$ cat src/rtl/mem_access_stage_pkg.sv
// mem_access_stage_pkg: state encoding, bundle types and constants shared by the MEM stage.
package mem_access_stage_pkg;
   localparam int REG_ADDR_W       = 5;
   localparam int DATA_W           = 32;
   localparam int MAX_WAIT_DEFAULT = 15;
   localparam int CNT_W            = 8;
   typedef enum logic {S_IDLE = 1'b0, S_WAIT = 1'b1} state_e;
   typedef struct packed {
      logic                  memtoreg;
      logic                  regwrite;
      logic [REG_ADDR_W-1:0] rd;
      logic [DATA_W-1:0]     alu;
      logic [DATA_W-1:0]     data;
   } memwb_t;
   typedef struct packed {
      logic                  we;
      logic                  memtoreg;
      logic                  regwrite;
      logic [REG_ADDR_W-1:0] rd;
      logic [DATA_W-1:0]     alu;
      logic [DATA_W-1:0]     wdata;
   } hold_t;
   function automatic logic [DATA_W-1:0] align_addr(input logic [DATA_W-1:0] a, input int n);
      return a & ~((DATA_W'(1) << n) - DATA_W'(1));
   endfunction
endpackage

$ cat src/rtl/mem_access_stage_memwb.sv
// memwb_reg: MEM/WB pipeline register; a bubble clears the whole bundle.
module memwb_reg
   import mem_access_stage_pkg::*;
(
   input  logic   clk_i,
   input  logic   rst_n,
   input  logic   load_i,
   input  logic   bubble_i,
   input  memwb_t d_i,
   output memwb_t q_o
);
   memwb_t q_q;
   always_ff @(posedge clk_i or negedge rst_n)
      if (!rst_n) q_q <= '0;
      else if (load_i) q_q <= bubble_i ? '0 : d_i;
   assign q_o = q_q;
endmodule

$ cat src/rtl/mem_access_stage.sv
// mem_access_stage: MEM pipeline stage with req/ready data-memory handshake, stall, timeout
// abort and branch resolution; drives the MEM/WB register.
module mem_access_stage
   import mem_access_stage_pkg::*;
#(
   parameter int MAX_WAIT   = MAX_WAIT_DEFAULT,
   parameter int ADDR_ALIGN = 2
) (
   input  logic                  clk_i,
   input  logic                  rst_n,
   input  logic                  memread_i,
   input  logic                  memwrite_i,
   input  logic                  branch_i,
   input  logic                  zero_i,
   input  logic                  memtoreg_i,
   input  logic                  RegWrite_i,
   input  logic [DATA_W-1:0]     alu_i,
   input  logic [DATA_W-1:0]     rt_i,
   input  logic [REG_ADDR_W-1:0] rd_addr_i,
   input  logic [DATA_W-1:0]     branch_data_i,
   output logic                  dmem_req_o,
   output logic                  dmem_we_o,
   output logic [DATA_W-1:0]     dmem_addr_o,
   output logic [DATA_W-1:0]     dmem_wdata_o,
   input  logic [DATA_W-1:0]     dmem_rdata_i,
   input  logic                  dmem_ready_i,
   output logic                  stall_o,
   output logic                  pcsrc_o,
   output logic [DATA_W-1:0]     branch_target_o,
   output logic                  memtoreg_o,
   output logic                  RegWrite_o,
   output logic [REG_ADDR_W-1:0] rd_addr_o,
   output logic [DATA_W-1:0]     alu_o,
   output logic [DATA_W-1:0]     mem_data_o,
   output logic                  timeout_o
);
   state_e           state_q, state_d;
   logic [CNT_W-1:0] cnt_q, cnt_d;
   hold_t            hold_q, hold_d, in_b, cur;
   logic             timeout_q, timeout_d;
   logic             access, is_wait, abort, bubble;
   memwb_t           memwb_d, memwb_q;

   assign access  = memread_i | memwrite_i;
   assign is_wait = state_q == S_WAIT;
   assign abort   = is_wait & ~dmem_ready_i & (cnt_q == CNT_W'(MAX_WAIT));
   assign in_b    = '{we: memwrite_i, memtoreg: memtoreg_i, regwrite: RegWrite_i,
                      rd: rd_addr_i, alu: alu_i, wdata: rt_i};
   // Upstream may change while stalled, so a waiting access runs from the holding registers
   assign cur     = is_wait ? hold_q : in_b;

   always_ff @(posedge clk_i or negedge rst_n)
      if (!rst_n) begin
         state_q   <= S_IDLE;
         cnt_q     <= '0;
         hold_q    <= '0;
         timeout_q <= 1'b0;
      end else begin
         state_q   <= state_d;
         cnt_q     <= cnt_d;
         hold_q    <= hold_d;
         timeout_q <= timeout_d;
      end

   always_comb begin
      state_d   = state_q;
      cnt_d     = cnt_q;
      hold_d    = hold_q;
      timeout_d = timeout_q | abort;
      if (!is_wait) begin
         if (access & ~dmem_ready_i) begin
            state_d = S_WAIT;
            cnt_d   = CNT_W'(1);
            hold_d  = in_b;
         end
      end else if (dmem_ready_i | abort) begin
         state_d = S_IDLE;
         cnt_d   = '0;
      end else begin
         cnt_d = cnt_q + CNT_W'(1);
      end
   end

   // Request and stall are gated by reset so they drop at once, even mid-access
   always_comb begin
      dmem_req_o      = rst_n & (is_wait ? ~abort : access);
      stall_o         = rst_n & ~dmem_ready_i & (is_wait ? ~abort : access);
      dmem_we_o       = cur.we;
      dmem_addr_o     = align_addr(cur.alu, ADDR_ALIGN);
      dmem_wdata_o    = cur.wdata;
      pcsrc_o         = branch_i & zero_i & ~is_wait;
      branch_target_o = branch_data_i;
      bubble          = ~dmem_ready_i & (is_wait | access);
      memwb_d         = '{memtoreg: cur.memtoreg, regwrite: cur.regwrite, rd: cur.rd, alu: cur.alu,
                          data: ((is_wait | access) & ~cur.we) ? dmem_rdata_i : '0};
   end

   memwb_reg u_memwb (
      .clk_i    (clk_i),
      .rst_n    (rst_n),
      .load_i   (1'b1),
      .bubble_i (bubble),
      .d_i      (memwb_d),
      .q_o      (memwb_q)
   );

   assign memtoreg_o = memwb_q.memtoreg;
   assign RegWrite_o = memwb_q.regwrite;
   assign rd_addr_o  = memwb_q.rd;
   assign alu_o      = memwb_q.alu;
   assign mem_data_o = memwb_q.data;
   assign timeout_o  = timeout_q;
endmodule

$ cat config.mk
export PLATFORM = ihp-sg13g2
export DESIGN_NAME = mem_access_stage
export DESIGN_NICKNAME = d
export VERILOG_FILES = /design/src/rtl/mem_access_stage_pkg.sv /design/src/rtl/mem_access_stage_memwb.sv /design/src/rtl/mem_access_stage.sv
export SDC_FILE = /design/constraint.sdc
export NUM_CORES = 1
export LEC_CHECK = 0
export BUFFER_PORTS_ARGS = -buffer_cell sg13g2_buf_2
export CORE_ASPECT_RATIO = 0.75
export CORE_MARGIN = 24
export CORE_UTILIZATION = 40
export CTS_CLUSTER_DIAMETER = 30
export DETAILED_ROUTE_END_ITERATION = 8
export PLACE_DENSITY = 0.69
export SLEW_MARGIN = 20
export SYNTH_ARGS = -nofsm -noshare
export SYNTH_HDL_FRONTEND = slang
export SYNTH_SLANG_ARGS = --single-unit
$ cat constraint.sdc
create_clock -name clk_i -period 2.3 [get_ports clk_i]
set_input_delay 0.46 -clock clk_i [delete_from_list [all_inputs] [get_ports clk_i]]
set_output_delay 0.46 -clock clk_i [all_outputs]
set_load 0.005 [all_outputs]
==> flow_metrics.py, run 1 <==
metrics = {
    "grt": {
        "grt_max_degree": 17,
        "grt_pass1_vias": 5089,
        "antenna_found_initial": 0,
        "grt.total_usage": 0.07189,
        "grt-ovfl-total": 0,
        "grt_pass1_wl_um": 39560,
    },
    "synth": {
        "synth_cell_types": 29,
        "syn_area_um2": 11940,
        "seq_area_frac_synth": 0.6275,
        "synth-seq-cells": 153,
        "syn_inst": 495,
        "ys_warn_count": 1,
        "synth_top_flop_cell": "dfrbpq_1",
        "syn_area_per_cell_um2": 24.13,
    },
    "detailed_routing": {
        "vias_per_cell": 5.634,
        "num_vias": 4490,
        "detail-route-antenna-nets": 0,
        "firstDrtPassIters": 4,
        "drt-total-wl_um": 26860,
        "drc": 0,
        "wire_per_inst_um": 33.70,
        "drtIter0Drc": 164,
    },
    "critical_path": {
        "cp-end-kind": "primary output",
        "timing.rr.start": "is_wait",
        "reg2reg_slack_ps": 800,
        "setup.worst_path.class": "register to primary output",
        "cp.required_ps": 1840,
        "startpoint": "is_wait",
        "critical_path_arrival_ps": 1570,
        "crit_fanout": 8,
        "startpoint_type": "register",
        "timing.rr.end": "u_memwb.q_o[24]",
        "r2r_cells": 8,
    },
    "final_layout": {
        "final_cell_mix": "253 x buf_2, 153 x dfrbpq_1, 134 x mux2_1",
        "diodes": 0,
        "fill_cells": 1480,
        "final_nets": 934,
        "drive_gt1_frac": 0.3864,
        "synthToLayoutAreaGrowth_pct": 30.05,
        "final_common_cell": "buf_2",
    },
    "cts": {
        "post-cts-setup-buffers": 0,
        "clock_latency_ps": 370,
        "postCtsHoldBufs": 0,
        "htreeDepth": 5,
        "cts_resized": 0,
        "clkTransAtPathRegs_ps": 30,
        "clock_sinks": 153,
        "tritoncts": "built",
        "numCtsBuffers": 49,
        "cts-root-buf": "buf_8",
        "cts_max_path_buffers": 3,
    },
    "sta": {
        "fmax_mhz": 492.0,
        "post-route-period-util": 0.8836,
        "setup_tns_ps": 0,
        "drv_slew": 0,
        "hold_slack_ps": 237.4,
        "finalCriticalPeriod_ps": 2032,
        "setup_viol": 0,
        "timing.slew.headroom": 0.8688,
        "fin_skew_ps": 14.39,
        "fanout_violations": 1,
        "rsz0062_at_grt": "no",
        "tightest_slew_ps": 328.9,
        "hold_violations": 0,
    },
    "hold_path": {
        "hold_depth": 2,
        "worstHoldPathType": "input pin to register",
        "hold_end": "u_memwb.q_o[21]",
        "min_from": "dmem_rdata_i[21]",
    },
    "floorplan": {
        "ioPinCount": 314,
        "die-area_um2": 48930,
        "start_util": 0.4174,
        "fp.dieW_um": 247.5,
        "die-height_um": 197.7,
        "row_count": 38,
        "core-area_um2": 28610,
        "taps": 0,
    },
    "power": {
        "p_leak_uw": 0.9528,
        "p_per_area_nw_per_um2": 534.7,
        "peakVddDrop_mv": 6.503,
    },
    "placed_design": {
        "place.detailed.hpwl_um": 21730,
        "routabilityCongestion": 0.5941,
        "io_buffers": 247,
    },
    "run_status": {
        "status": "complete, but fails checks",
        "violations": "max-fanout violations",
    },
    "job": {
        "drv_cap": 0,
    },
}
==> logic make-up after synthesis <==
group | count (synthesis) | synth area share
flip-flops | 153 | 0.6275
multiplexers | 135 | 0.2052
AND/OR/NAND/NOR | 110 | 0.08279
buffers and inverters | 67 | 0.05955
AO/OA/AOI/OAI | 28 | 0.02309
XOR/XNOR | 1 | 0.001215
other | 1 | 0.0006076
==> per-layer routing <==
metal / GRT usage / vias up / routed length [µm] / part of all wire
Metal1: - / 2367 / - / -
Metal2: 0.1713 / 2080 / 14260 / 0.53
Metal3: 0.1207 / 43 / 12440 / 0.46
Metal4: 0.0008874 / 0 / 155 / 0.0058
Metal5: 0 / - / 0 / 0
==> sequential cells by signal (all words and copies together) (netlist names) <==
| signal | flops |
|---|---|
| is_wait | 1 |
| u_memwb.q_o | 71 |
| timeout_o | 1 |
| cnt_q | 8 |
| hold_q | 72 |
==> worst max path at each step <==
stage / endpoint / depth (start not counted)
3_5_place_dp: hold_q[13] / 6
4_1_cts: dmem_wdata_o[19] / 5
6_report: dmem_wdata_o[19] / 5
5_1_grt: dmem_wdata_o[19] / 5
2_1_floorplan: stall_o / 4
3_3_place_gp: hold_q[22] / 6
==> Yosys cell counts, types with 2 or more instances <==
master,count,area [µm²]
a21o_1,4,50.80
a21oi_1,12,108.9
and2_1,41,372.0
and3_1,2,25.40
buf_1,40,290.3
buf_2,8,72.58
buf_4,5,72.58
buf_8,11,259.5
dfrbpq_1,153,7495
inv_1,3,16.33
mux2_1,134,2431
nand2_1,4,29.03
nand2b_1,2,18.14
nand3_1,5,45.36
nor2_1,14,101.6
nor2_2,2,21.77
nor2b_1,31,281.2
nor3_1,3,27.22
o21ai_1,10,90.72
or2_1,2,18.14
==> cell type report <==
type	instances	area, µm²	share of cell area
timing repair buffer	309	2734	0.1760
inverter	3	16.33	0.001051
sequential	153	7495	0.4825
clock inverter	7	38.10	0.002453
multi-input combinational	274	3730	0.2402
clock buffer	49	1504	0.09683
tie	2	14.52	0.0009345
==> worst max-delay path: stages, from the launching register on <==
cell      delay [ps]
dfrbpq_1         270
buf_1            190
buf_1            210
buf_1            240
mux2_1           210
buf_2             80
==> per-stage QoR <==
| step | utilization | total power [µW] | instance area [µm²] | setup WS (ps) | cells |
|---|---|---|---|---|---|
| 2_1_floorplan | - | 4895 | 11950 | 986.0 | 496 |
| 3_3_place_gp | 0.4890 | 5353 | 13990 | 672.9 | 741 |
| 3_5_place_dp | 0.4890 | 5381 | 13990 | 624.3 | 741 |
| 4_1_cts | 0.5429 | 8365 | 15530 | 219.8 | 797 |
| 5_1_grt | 0.5429 | 8618 | 15530 | 138.2 | 797 |
| 6_report | 0.5429 | 8305 | 15530 | 267.7 | 797 |
==> power breakdown <==
group / internal [µW] / switching (µW) / total, µW
logic: 632 / 427 / 1060
registers: 4160 / 127 / 4280
clock network: 2070 / 894 / 2960
(Power assumes the default switching activity.)
==> run 2, diff against run 1 <==
--- a/config.mk
+++ b/config.mk
@@ -6,8 +6,7 @@
 export NUM_CORES = 1
 export LEC_CHECK = 0
 export BUFFER_PORTS_ARGS = -buffer_cell sg13g2_buf_2
-export CORE_ASPECT_RATIO = 0.75
-export CORE_MARGIN = 24
+export CORE_MARGIN = 20
 export CORE_UTILIZATION = 40
 export CTS_CLUSTER_DIAMETER = 30
 export DETAILED_ROUTE_END_ITERATION = 8
==> run 2 against run 1 <==
Effect of this change:
- the run still ends with max-fanout violations unresolved
- clock skew fell by 8.6 ps
- first-iteration DRC count rose by 1.8%
- sequential share of layout area rose by 0.062 points
- flip-flop and latch count did not move
- power barely moved
- routed wire length barely moved
- critical path depth did not move
- clock power barely moved
- design area fell by 0.13%
- via count rose by 0.60%
- hold slack improved by 3.4 ps
==> flow_metrics.py, run 2 (synthesis results as in run 1) <==
metrics = {
    "run_status": {
        "status": "complete, but fails checks",
        "violations": "max-fanout violations",
    },
    "critical_path": {
        "r2r_cells": 5,
        "cp.required_ps": 1840,
        "timing.rr.start": "is_wait",
        "cpMostUsedCell": "buf_1",
        "max_stage_delay_ps": 280,
        "crit_fanout": 8,
        "slowest_stage": "dfrbpq_1",
        "startpoint_type": "register",
        "setup.worst_path.class": "register to primary output",
        "cp-end-kind": "primary output",
        "timing.rr.end": "hold_q[59]",
        "critical_path_arrival_ps": 1560,
        "crit_chain": "buf_1 > buf_1 > buf_1 > mux2_1 > buf_2",
        "reg2reg_slack_ps": 860,
    },
    "detailed_routing": {
        "metal3_length_um": 12090,
        "drt-total-wl_um": 26840,
        "num_vias": 4517,
        "drtIter0Drc": 167,
        "firstDrtPassIters": 4,
        "drc": 0,
        "metal4WireLength_um": 349,
        "vias_per_cell": 5.646,
        "wire_per_inst_um": 33.55,
        "drt-metal2-wl_um": 14400,
        "detail-route-antenna-nets": 0,
    },
    "floorplan": {
        "fp.dieW_um": 212.8,
        "start_util": 0.4075,
        "row_count": 45,
        "core-area_um2": 29310,
        "ioPinCount": 314,
        "die-height_um": 212.8,
        "taps": 0,
        "die-area_um2": 45280,
    },
    "final_layout": {
        "final_nets": 937,
        "largest_reg_flops": 72,
        "drive_gt1_frac": 0.3763,
        "regMostFlops": "hold_q",
        "final_cell_mix": "248 x buf_2, 153 x dfrbpq_1, 134 x mux2_1",
        "synthToLayoutAreaGrowth_pct": 29.88,
        "final_common_cell": "buf_2",
        "diodes": 0,
    },
    "cts": {
        "cts_resized": 0,
        "clock_latency_ps": 370,
        "numCtsBuffers": 49,
        "clock_sinks": 153,
        "postCtsHoldBufs": 0,
        "cts-root-buf": "buf_8",
        "post-cts-setup-buffers": 0,
        "cts_max_path_buffers": 3,
        "clkTransAtPathRegs_ps": 30,
        "tritoncts": "built",
        "htreeDepth": 5,
    },
    "sta": {
        "post-route-period-util": 0.8780,
        "hold_violations": 0,
        "hold_slack_ps": 240.8,
        "finalCriticalPeriod_ps": 2019,
        "fmax_mhz": 495.2,
        "rsz0062_at_grt": "no",
        "drv_slew": 0,
        "fin_skew_ps": 5.803,
        "fanout_violations": 1,
        "tightest_slew_ps": 265.2,
        "setup_viol": 0,
        "timing.slew.headroom": 0.8942,
        "setup_tns_ps": 0,
    },
    "hold_path": {
        "hold_end": "u_memwb.q_o[21]",
        "worstHoldPathType": "input pin to register",
        "min_from": "dmem_rdata_i[21]",
        "hold_depth": 2,
    },
    "grt": {
        "grt_max_degree": 17,
        "antenna_found_initial": 0,
        "grt_pass1_vias": 4944,
        "grt.total_usage": 0.07744,
        "grt-ovfl-total": 0,
        "grt_pass1_wl_um": 38710,
    },
    "power": {
        "peakVddDrop_mv": 7.171,
        "p_leak_uw": 0.9962,
        "p_per_area_nw_per_um2": 535.1,
    },
    "job": {
        "drv_cap": 0,
    },
    "placed_design": {
        "io_buffers": 247,
        "place.detailed.hpwl_um": 21900,
        "routabilityCongestion": 0.6014,
    },
}
-- run 2: how the worst max path moves through the flow --
stage,depth (start not counted),from,slack (ps),endpoint
2_1_floorplan,4,dmem_ready_i,990,stall_o
3_3_place_gp,6,memwrite_i,670,hold_q[57]
3_5_place_dp,6,memwrite_i,640,hold_q[55]
4_1_cts,5,is_wait,260,dmem_addr_o[17]
5_1_grt,5,is_wait,180,dmem_addr_o[17]
6_report,5,is_wait,280,dmem_addr_o[17]
-- run 2: per-layer routing --
layer | up-vias | track usage | part of all wire
Metal1 | 2382 | - | -
Metal2 | 2089 | 0.1901 | 0.54
Metal3 | 46 | 0.1241 | 0.45
Metal4 | 0 | 0.003255 | 0.013
Metal5 | - | 0 | 0
-- run 2: through the flow --
| stage | instance area [µm²] | setup WS (ps) | total power (µW) | std cells | util |
|---|---|---|---|---|---|
| CTS | 15510 | 260.1 | 8362 | 800 | 0.5292 |
| global route | 15510 | 178.7 | 8595 | 800 | 0.5292 |
| floorplan | 11950 | 986.0 | 4895 | 496 | - |
| global placement | 13970 | 669.1 | 5347 | 744 | 0.4766 |
| finish | 15510 | 280.5 | 8301 | 800 | 0.5292 |
| detailed placement | 13970 | 641.9 | 5380 | 744 | 0.4766 |
-- run 2: worst max-delay path, delay by kind of cell, from the launching register on --
kind | cells | cell delay, ps
mux | 1 | 230
flops | 1 | 280
buf+inv | 4 | 680
-- run 2: power breakdown --
| group | switching, µW | internal, µW |
|---|---|---|
| registers | 132 | 4160 |
| clock network | 889 | 2070 |
| logic | 428 | 626 |
| total | 1450 | 6850 |
-- run 2: layout make-up --
class	instances	area [µm²]
clock buffers	49	1504
clock inverters	7	38.10
fillers	1532	13800
inverters	3	16.33
multi-input cells	274	3730
flip-flops and latches	153	7495
tie cells	2	14.52
repair buffers	312	2714
